`src/rtl/demux_class_n.sv`:
```
// demux_class_n: 1-to-NUM_CH class demux with per-channel push strobes.
// Ports: clk, reset_L (sync, active low), in_valid/data_in/class_in/dest_in,
//   out_full[NUM_CH] in; in_ready, out_data[NUM_CH*OUT_W], out_valid[NUM_CH],
//   err_drop, drop_cnt[CNT_W] out. Slice k = {class, dest, data}.
//   Build option: define HOLD_LAST_EN to keep slice k after its push;
//   without it, slice k reads 0 whenever out_valid[k]=0.
module demux_class_n #(
  parameter int DATA_W = 8,
  parameter int CLS_W  = 2,
  parameter int NUM_CH = 4,
  parameter int CNT_W  = 8,
  localparam int OUT_W = DATA_W + 1 + CLS_W
) (
  input  logic                    clk,
  input  logic                    reset_L,
  input  logic                    in_valid,
  input  logic [DATA_W-1:0]       data_in,
  input  logic [CLS_W-1:0]        class_in,
  input  logic                    dest_in,
  input  logic [NUM_CH-1:0]       out_full,
  output logic                    in_ready,
  output logic [NUM_CH*OUT_W-1:0] out_data,
  output logic [NUM_CH-1:0]       out_valid,
  output logic                    err_drop,
  output logic [CNT_W-1:0]        drop_cnt
);

  logic [NUM_CH*OUT_W-1:0] data_q, data_d;
  logic [NUM_CH-1:0]       valid_q, valid_d;
  logic                    err_q, err_d;
  logic [CNT_W-1:0]        cnt_q, cnt_d;

  logic             cls_bad;
  logic             full_sel;
  logic             accept;
  logic [OUT_W-1:0] word;

  // Extra top bit so NUM_CH == 2**CLS_W does not truncate to zero.
  assign cls_bad = {1'b0, class_in} >= (CLS_W+1)'(NUM_CH);

  // Full flag of the addressed channel; out-of-range classes read 0.
  always_comb begin
    full_sel = 1'b0;
    for (int k = 0; k < NUM_CH; k++) begin
      if (class_in == CLS_W'(k)) full_sel = out_full[k];
    end
  end

  assign in_ready = reset_L & (cls_bad | ~full_sel);
  assign accept   = in_valid & in_ready;
  assign word     = {class_in, dest_in, data_in};

  always_comb begin
    valid_d = '0;
`ifdef HOLD_LAST_EN
    data_d  = data_q;
`else
    data_d  = '0;
`endif
    err_d   = accept & cls_bad;
    cnt_d   = cnt_q;
    if (err_d && (cnt_q != {CNT_W{1'b1}})) begin
      cnt_d = cnt_q + 1'b1;
    end
    for (int k = 0; k < NUM_CH; k++) begin
      if (accept && !cls_bad && class_in == CLS_W'(k)) begin
        valid_d[k]                = 1'b1;
        data_d[k*OUT_W +: OUT_W] = word;
      end
    end
  end

  always_ff @(posedge clk) begin
    if (!reset_L) begin
      data_q  <= '0;
      valid_q <= '0;
      err_q   <= 1'b0;
      cnt_q   <= '0;
    end else begin
      data_q  <= data_d;
      valid_q <= valid_d;
      err_q   <= err_d;
      cnt_q   <= cnt_d;
    end
  end

  assign out_data  = data_q;
  assign out_valid = valid_q;
  assign err_drop  = err_q;
  assign drop_cnt  = cnt_q;

endmodule

```
`config.mk`:
```
export PLATFORM = asap7
export DESIGN_NAME = demux_class_n
export DESIGN_NICKNAME = d
export VERILOG_FILES = /design/src/rtl/demux_class_n.sv
export SDC_FILE = /design/constraint.sdc
export NUM_CORES = 1
export LEC_CHECK = 0
export BUFFER_PORTS_ARGS = -buffer_cell BUFx2_ASAP7_75t_R
export CAP_MARGIN = 20
export CORE_ASPECT_RATIO = 0.8
export CORE_MARGIN = 1
export CORE_UTILIZATION = 52
export CORNER = BC
export DETAILED_ROUTE_END_ITERATION = 12
export GPL_TIMING_DRIVEN = 0
export PLACE_DENSITY = 0.85
export SLEW_MARGIN = 20
export SYNTH_ARGS = -nofsm -noshare
export SYNTH_HDL_FRONTEND = slang
export SYNTH_SLANG_ARGS = --single-unit
```
`constraint.sdc`:
```
# times in ps, capacitances in fF
create_clock -name clk -period 230 [get_ports clk]
set_input_delay 0 -clock clk [delete_from_list [all_inputs] [get_ports clk]]
set_output_delay 0 -clock clk [all_outputs]
set_load 0.5 [all_outputs]
```
==> summary.txt, run 1 <==
Run status
  – Outcome: finished, final reports clean

Timing
  – Max frequency: 8308 MHz
  – Setup TNS: 0 ps
  – Max-slew violations: 0
  – Relative slew slack: 90.29%
  – Final min period: 120.4 ps
  – Final period util: 52.33%
  – Final Hold Viols: 0
  – Worst slew pin tran: 31.09 ps
  – # setup viols final: 0
  – RSZ-0062 raised after global routing: no

Hold path
  – HP Class: input port to flip-flop

Clock network
  – CTS tree: built
  – H-tree Lvls: 2
  – Clk slew on worst S/H paths: 30 ps
  – Root Buffer: BUFx2
  – Setup bufs post-CTS: 0
  – CTS Buf Count: 5
  – Post-CTS Hold Fix Bufs: 49
  – Clock Tree Buf Depth: 2
  – CTS sink cnt: 48
  – Post-CTS sizing: 0

Cells and area
  – Share of cells above drive strength 1: 52.94%
  – Register Area: 14.00 sq um
  – Area of the multi-input gates: 4.884 sq um
  – Diode count: 0
  – Cell area after layout: 33.49 sq um
  – Layout area overhead: 46.77%
  – Final nets: 323
  – Filler cells: 216

Yosys
  – Ys async rst share: 0%
  – Most used DFF post-synth: DFFHQNx1
  – Number of distinct library cells after synthesis: 14
  – Synth Cell Area: 22.82 sq um
  – Mapped Avg Cell Area: 0.1327 sq um
  – Share of the synthesized area in the top cell type: 61.34%
  – Top cell type by total area after synthesis: DFFHQNx1
  – Cells after Synth: 172
  – Area contributors post-synth: DFFHQNx1, AND3x1, INVx1
  – Top cells by count, synth: INVx1, DFFHQNx1, AND3x1
  – Seq/Total Area, Yosys: 61.34%
  – Most frequent cell after synthesis: INVx1
  – Post-synthesis register bit count: 48
  – Yosys warns: 1

Placement
  – Detailed placement HPWL: 307.3 microns
  – Port bufs: 65
  – Placement Cell Area: 29.31 sq um
  – Placer Congestion: 0.5060

Floorplanning
  – Core Box Area: 41.64 sq um
  – Starting Density: 54.80%
  – Die X: 9.406 microns
  – Core Rows: 21
  – Chip height: 7.925 microns
  – Die Footprint: 74.54 sq um
  – I/O pins: 76

Critical path
  – WP data arrival: 120 ps
  – Required @ worst endpoint: 230 ps
  – Crit-path max cell delay: 28 ps
  – CP max FO: 10
  – Worst Setup End Kind: output pin
  – Worst-path cell chain: BUFx2 > BUFx2 > BUFx2 > INVx1 > AND4x2 > BUFx6f > AO211x2 > BUFx2
  – Slowest cell on crit path: AND4x2
  – Most common cell on crit path: BUFx2
  – Delay-heaviest family, CP: buffers and inverters
  – Crit start category: input port
  – CP Class: input port to output pin
  – Worst Path Buf+Inv: 6

Drt
  – Wire per inst: 1.359 microns
  – DR WL M3: 227 microns
  – DR iter-0 viols: 17
  – DRC errors left: 0
  – M4 WL post-DR: 60 microns
  – Drt total wl: 473 microns
  – Vias: 1719
  – Wire length on M2: 150 microns
  – DRT antenna net count: 0
  – Initial DRT Pass Iterations: 2
  – Via density per instance: 4.940

Global route
  – First-pass GRT wire length: 738 microns
  – Largest net degree at the start of global routing: 15
  – Total global-route track usage: 8.162%
  – Vias in the first global route: 1727
  – Total global routing overflow: 0

Pwr
  – Pleak: 20.44 nW
  – Power per cell area: 15410 nW/um^2
  – Max VDD drop: 4617 uV
  – Tot Pwr: 0.5161 mW

Flow run
  – Maxcap violations: 0
-- state kept, by name, indices dropped and copies added (netlist names) --
register / flops
out_data: 44
out_valid: 4
-- cell families after synthesis --
logic type / count (synthesis) / synth area share (%)
and+or+nand+nor: 50 / 20.00
DFF: 48 / 61.34
AOI/OAI and AO/OA: 2 / 1.406
other: 1 / 0.1917
buffers and inverters: 71 / 17.06
-- per-layer routing --
layer,up-vias,GRT usage [%],share of wire (%)
M1,742,-,-
M2,821,12.54,32
M3,113,19.07,48
M4,43,4.694,13
M5,0,3.584,7.2
M6,0,0,0
M7,-,0,0
-- tightest hold or removal path, delay by kind of cell --
| kind | cells | cell delay [ps] |
|---|---|---|
| simple gates | 2 | 26 |
| buf+inv | 3 | 29 |
-- where the power goes --
| part | total (mW) | internal, mW | leakage (nW) | switching (mW) |
|---|---|---|---|---|
| Clock | 0.143 | 0.0446 | 0.386 | 0.0984 |
| Sequential | 0.318 | 0.317 | 7.85 | 0.00129 |
| Combinational | 0.0547 | 0.0308 | 12.2 | 0.0239 |
-- stage by stage --
stage / worst slack (ps) / hold WS [ps] / std cells / util, %
after global routing: 106.4 / 1.046 / 348 / 80.43
final: 109.6 / 1.848 / 348 / 80.43
after CTS: 113.0 / 0.5870 / 348 / 80.43
after detailed placement: 124.4 / 16.14 / 291 / 70.38
after floorplan: 146.2 / 0.008376 / 184 / -
after global placement: 125.3 / 15.81 / 291 / 70.38
-- cells in the final DEF (no fill, tap or decap), drive strengths merged --
cell and count:
BUF 139, INV 54, DFFHQN 48, AND3 37
TIELO 13, AND2 9, AND4 3, NOR2 1
AO21 1, AO211 1
-- worst paths after layout --
kind	startpoint	endpoint	slack (ps)	cells past startpoint
max	out_full[1]	in_ready	110	8
min	out_full[3]	out_data[34]$_SDFF_PN0_	2	5
-- layout make-up --
| class | count | area share [%] |
|---|---|---|
| Sequential cell | 48 | 41.79 |
| Timing Repair Buffer | 114 | 24.81 |
| Multi-Input combinational cell | 52 | 14.58 |
| Inverter | 53 | 7.009 |
| Buffer | 18 | 4.615 |
| Tap cell | 42 | 3.657 |
| Tie cell | 13 | 1.698 |
| Clock buffer | 7 | 1.524 |
| Clock inverter | 1 | 0.3047 |
(Power assumes the default switching activity.)
==> run 2, diff against run 1 <==
Settings changed: CORE_UTILIZATION 52 to 48, PLACE_DENSITY 0.85 to 0.8.
Clock period 230 ps to 115 ps, I/O delays scaled along.
==> summary.txt, run 2 (synthesis gave the netlist of run 1 again) <==
Drt
  – Via density per instance: 4.997
  – Wire length on M2: 157 microns
  – Wire per inst: 1.320 microns
  – DRT antenna net count: 0
  – DRC errors left: 0
  – Initial DRT Pass Iterations: 4
  – Vias: 1764
  – DR WL M3: 231 microns
  – Drt total wl: 466 microns
  – DR iter-0 viols: 18
  – M4 WL post-DR: 46 microns

Critical path
  – CP Class: input port to output pin
  – Worst Path Buf+Inv: 5
  – Slowest cell on crit path: AND4x2
  – Worst Setup End Kind: output pin
  – Crit-path max cell delay: 30 ps
  – CP max FO: 10
  – WP data arrival: 110 ps
  – Required @ worst endpoint: 115 ps
  – Most common cell on crit path: BUFx2
  – Crit start category: input port
  – Worst-path cell chain: BUFx2 > BUFx2 > INVx1 > AND4x2 > BUFx6f > AO211x2 > BUFx2
  – Delay-heaviest family, CP: buffers and inverters

Cells and area
  – Register Area: 14.00 sq um
  – Most frequent cells in the layout: BUFx2, INVx1, DFFHQNx1
  – Cell area after layout: 34.51 sq um
  – Final nets: 326
  – Area of the multi-input gates: 4.884 sq um
  – Filler cells: 233
  – Diode count: 0
  – Most common cell after layout, fill and taps aside: BUFx2
  – Max reg flops: 44
  – Fin cells: 353
  – Layout area overhead: 51.24%
  – Share of cells above drive strength 1: 53.40%

Pwr
  – Sequential Power Share: 50.4%
  – Pleak: 21.49 nW
  – Clock share of power: 40.9%
  – Sw Pwr: 0.2556 mW
  – Switch share: 20.23%
  – Tot Pwr: 1.264 mW
  – Combinational power share: 8.6%
  – Max VDD drop: 15830 uV
  – Cell-internal power: 1.008 mW
  – Power per cell area: 36620 nW/um^2

Placement
  – Detailed placement HPWL: 311.9 microns
  – Placed Cells: 293
  – Placer Congestion: 0.4974
  – Port bufs: 65
  – Placement Cell Area: 29.36 sq um

Timing
  – Max frequency: 9123 MHz
  – Final period util: 95.31%
  – Final Hold Viols: 0
  – Max-slew violations: 0
  – Worst slew pin tran: 32.99 ps
  – Final min period: 109.6 ps
  – # setup viols final: 0
  – RSZ-0062 raised after global routing: no
  – Setup TNS: 0 ps
  – Relative slew slack: 89.69%

Clock network
  – CTS sink cnt: 48
  – CTS Buf Count: 5
  – Setup bufs post-CTS: 0
  – CTS tree: built
  – Clock Tree Buf Depth: 2
  – Root Buffer: BUFx2
  – Post-CTS sizing: 0
  – Clk slew on worst S/H paths: 33 ps
  – H-tree Lvls: 2

Global route
  – Vias in the first global route: 1729
  – Largest net degree at the start of global routing: 16
  – Total global-route track usage: 7.584%
  – First-pass GRT wire length: 759 microns
  – Total global routing overflow: 0

Floorplanning
  – Chip height: 8.166 microns
  – Starting Density: 50.10%
  – Die Footprint: 79.28 sq um
  – Die X: 9.708 microns
  – Core Box Area: 45.55 sq um
  – Core Rows: 22
  – I/O pins: 76

Hold path
  – HP Class: input port to flip-flop

Run status
  – Outcome: finished, final reports clean

Flow run
  – Maxcap violations: 0
==> run 2: changes by cell type in the layout (fill, tap and decap cells not counted), sizes merged <==
cell / before / now
BUF: 139 / 143
INV: 54 / 53
==> run 2: through the flow <==
step / utilization, % / hold WS [ps] / setup WS (ps)
4_1_cts: 75.77 / 0.8094 / 7.603
5_1_grt: 75.77 / 0.4120 / 3.010
6_report: 75.77 / 0.7156 / 5.392
2_1_floorplan: - / 0.008376 / 31.19
3_3_place_gp: 64.47 / 15.78 / 9.444
3_5_place_dp: 64.47 / 15.97 / 8.759
==> run 2: power groups by stage <==
stage | clock network, mW | registers, mW | logic [mW]
after floorplan | 0 | 0.661 | 0.0429
after global placement | 0 | 0.661 | 0.0780
after detailed placement | 0 | 0.662 | 0.0789
after CTS | 0.518 | 0.637 | 0.108
after global routing | 0.535 | 0.638 | 0.115
final | 0.517 | 0.637 | 0.109
==> run 2: final cells by class <==
class / count / share of cell area, %
multi-input cells: 52 / 14.15
plain buffers: 18 / 4.478
tie cells: 13 / 1.648
inverters: 53 / 6.802
flip-flops and latches: 48 / 40.56
well taps: 44 / 3.718
repair buffers: 117 / 24.71
clock buffers: 8 / 3.929
==> run 2: routing by layer <==
layer / up-vias / GRT usage [%] / part of all wire, %
M4: 46 / 3.507 / 9.9
M5: 0 / 3.187 / 6.4
M6: 0 / 0 / 0
M7: - / 0 / 0
M2: 844 / 14.26 / 34
M1: 748 / - / -
M3: 126 / 16.03 / 50
==> run 2: repair_timing <==
action,in CTS,in global routing
hold buffers,52,0
endpoints found under the hold margin,36,0
setup endpoints to repair,0,0
==> run 2: path summary, 6_finish.rpt <==
path | cells after the start | end | from
worst max-delay path | 7 | in_ready | out_full[1]
worst min-delay path | 4 | out_data[23]$_SDFF_PN0_ | in_valid
==> run 3, diff against run 2 <==
Settings changed: RECOVER_POWER set to 25.
==> summary.txt, run 3 (synthesis gave the netlist of run 1 again) <==
Placement
  – Placer Congestion: 0.4974
  – Detailed placement HPWL: 311.9 microns
  – Placed Cells: 293
  – Port bufs: 65

Clock network
  – CTS sink cnt: 48
  – Clock Tree Buf Depth: 2
  – Clk slew on worst S/H paths: 33 ps
  – CTS Buf Count: 5
  – H-tree Lvls: 2
  – Setup bufs post-CTS: 0
  – Root Buffer: BUFx2
  – CTS tree: built
  – Post-CTS sizing: 0

Cells and area
  – Diode count: 0
  – Most frequent cells in the layout: BUFx2, INVx1, DFFHQNx1
  – Most common cell after layout, fill and taps aside: BUFx2
  – Layout area overhead: 51.12%
  – Share of cells above drive strength 1: 53.07%
  – Max reg flops: 44
  – Post-layout util: 75.70%
  – Fin cells: 353
  – Final nets: 326

Pwr
  – Power per cell area: 36640 nW/um^2
  – Sw Pwr: 0.2555 mW
  – Clock share of power: 41.0%
  – Cell-internal power: 1.008 mW
  – Tot Pwr: 1.263 mW
  – Sequential Power Share: 50.4%
  – Switch share: 20.23%
  – Pleak: 21.44 nW
  – Combinational power share: 8.6%
  – Max VDD drop: 15830 uV

Global route
  – Total global routing overflow: 0
  – First-pass GRT wire length: 759 microns
  – Largest net degree at the start of global routing: 16
  – Total global-route track usage: 7.584%
  – Vias in the first global route: 1729

Drt
  – Vias: 1758
  – Initial DRT Pass Iterations: 4
  – DR iter-0 viols: 18
  – Via density per instance: 4.980
  – Drt total wl: 465 microns
  – DRT antenna net count: 0
  – DRC errors left: 0
  – Wire per inst: 1.317 microns

Floorplanning
  – Core Rows: 22
  – Die X: 9.708 microns
  – Die Footprint: 79.28 sq um
  – Chip height: 8.166 microns
  – Core Box Area: 45.55 sq um
  – Starting Density: 50.10%
  – I/O pins: 76

Timing
  – # setup viols final: 0
  – RSZ-0062 raised after global routing: no
  – Max-slew violations: 0
  – Max frequency: 9123 MHz
  – Worst slew pin tran: 32.83 ps
  – Final min period: 109.6 ps
  – Final period util: 95.31%
  – Relative slew slack: 89.74%
  – Final Hold Viols: 0
  – Setup TNS: 0 ps

Critical path
  – Delay-heaviest family, CP: buffers and inverters
  – CP max FO: 10
  – Required @ worst endpoint: 115 ps
  – Worst Setup End Kind: output pin
  – Most common cell on crit path: BUFx2
  – Crit-path max cell delay: 30 ps
  – Crit start category: input port
  – CP Class: input port to output pin
  – Worst Path Buf+Inv: 5
  – Slowest cell on crit path: AND4x2
  – WP data arrival: 110 ps
  – Worst-path cell chain: BUFx2 > BUFx2 > INVx1 > AND4x2 > BUFx6f > AO211x2 > BUFx2

Run status
  – Outcome: finished, final reports clean

Hold path
  – HP Class: input port to flip-flop

Flow run
  – Maxcap violations: 0
-- run 3: power by group through the flow --
stage,Sequential [mW],Combinational [mW],Clock [mW]
final,0.637,0.109,0.517
after detailed placement,0.662,0.0789,0
after CTS,0.637,0.108,0.518
after global placement,0.661,0.0780,0
after global routing,0.638,0.114,0.535
after floorplan,0.661,0.0429,0
-- run 3: repair_timing --
action | 4_1_cts | 5_1_grt
endpoints found under the hold margin | 36 | 0
hold buffers | 52 | 0
endpoints found under the setup margin | 0 | 0
-- run 3: path summary, 6_finish.rpt --
kind | start | endpoint | slack, ps | cells after the start
worst max-delay path | out_full[1] | in_ready | 5 | 7
worst min-delay path | in_valid | out_data[23]$_SDFF_PN0_ | 0.7 | 4
-- run 3: layout make-up --
type,instances,area (sq um)
Buffer,18,1.531
Clock buffer,8,1.356
Fill cell,234,11.07
Inverter,53,2.333
Multi-Input combinational cell,52,4.884
Sequential cell,48,14.00
Tap cell,44,1.283
Tie cell,13,0.5686
Timing Repair Buffer,117,8.529
-- run 3: stage by stage --
stage | area, sq um | hold WS (ps) | setup WS, ps
after CTS | 34.51 | 0.8094 | 7.603
after global routing | 34.48 | 0.4120 | 3.010
after global placement | 29.36 | 15.78 | 9.444
after detailed placement | 29.36 | 15.97 | 8.759
final | 34.48 | 0.7260 | 5.393
after floorplan | 23.34 | 0.008376 | 31.19
-- run 3: layer usage --
layer	track usage, %	routed length (microns)	vias up
M6	0	0	0
M7	0	0	-
M1	-	-	748
M5	3.187	30	0
M2	14.26	158	839
M3	16.03	231	125
M4	3.507	46	46
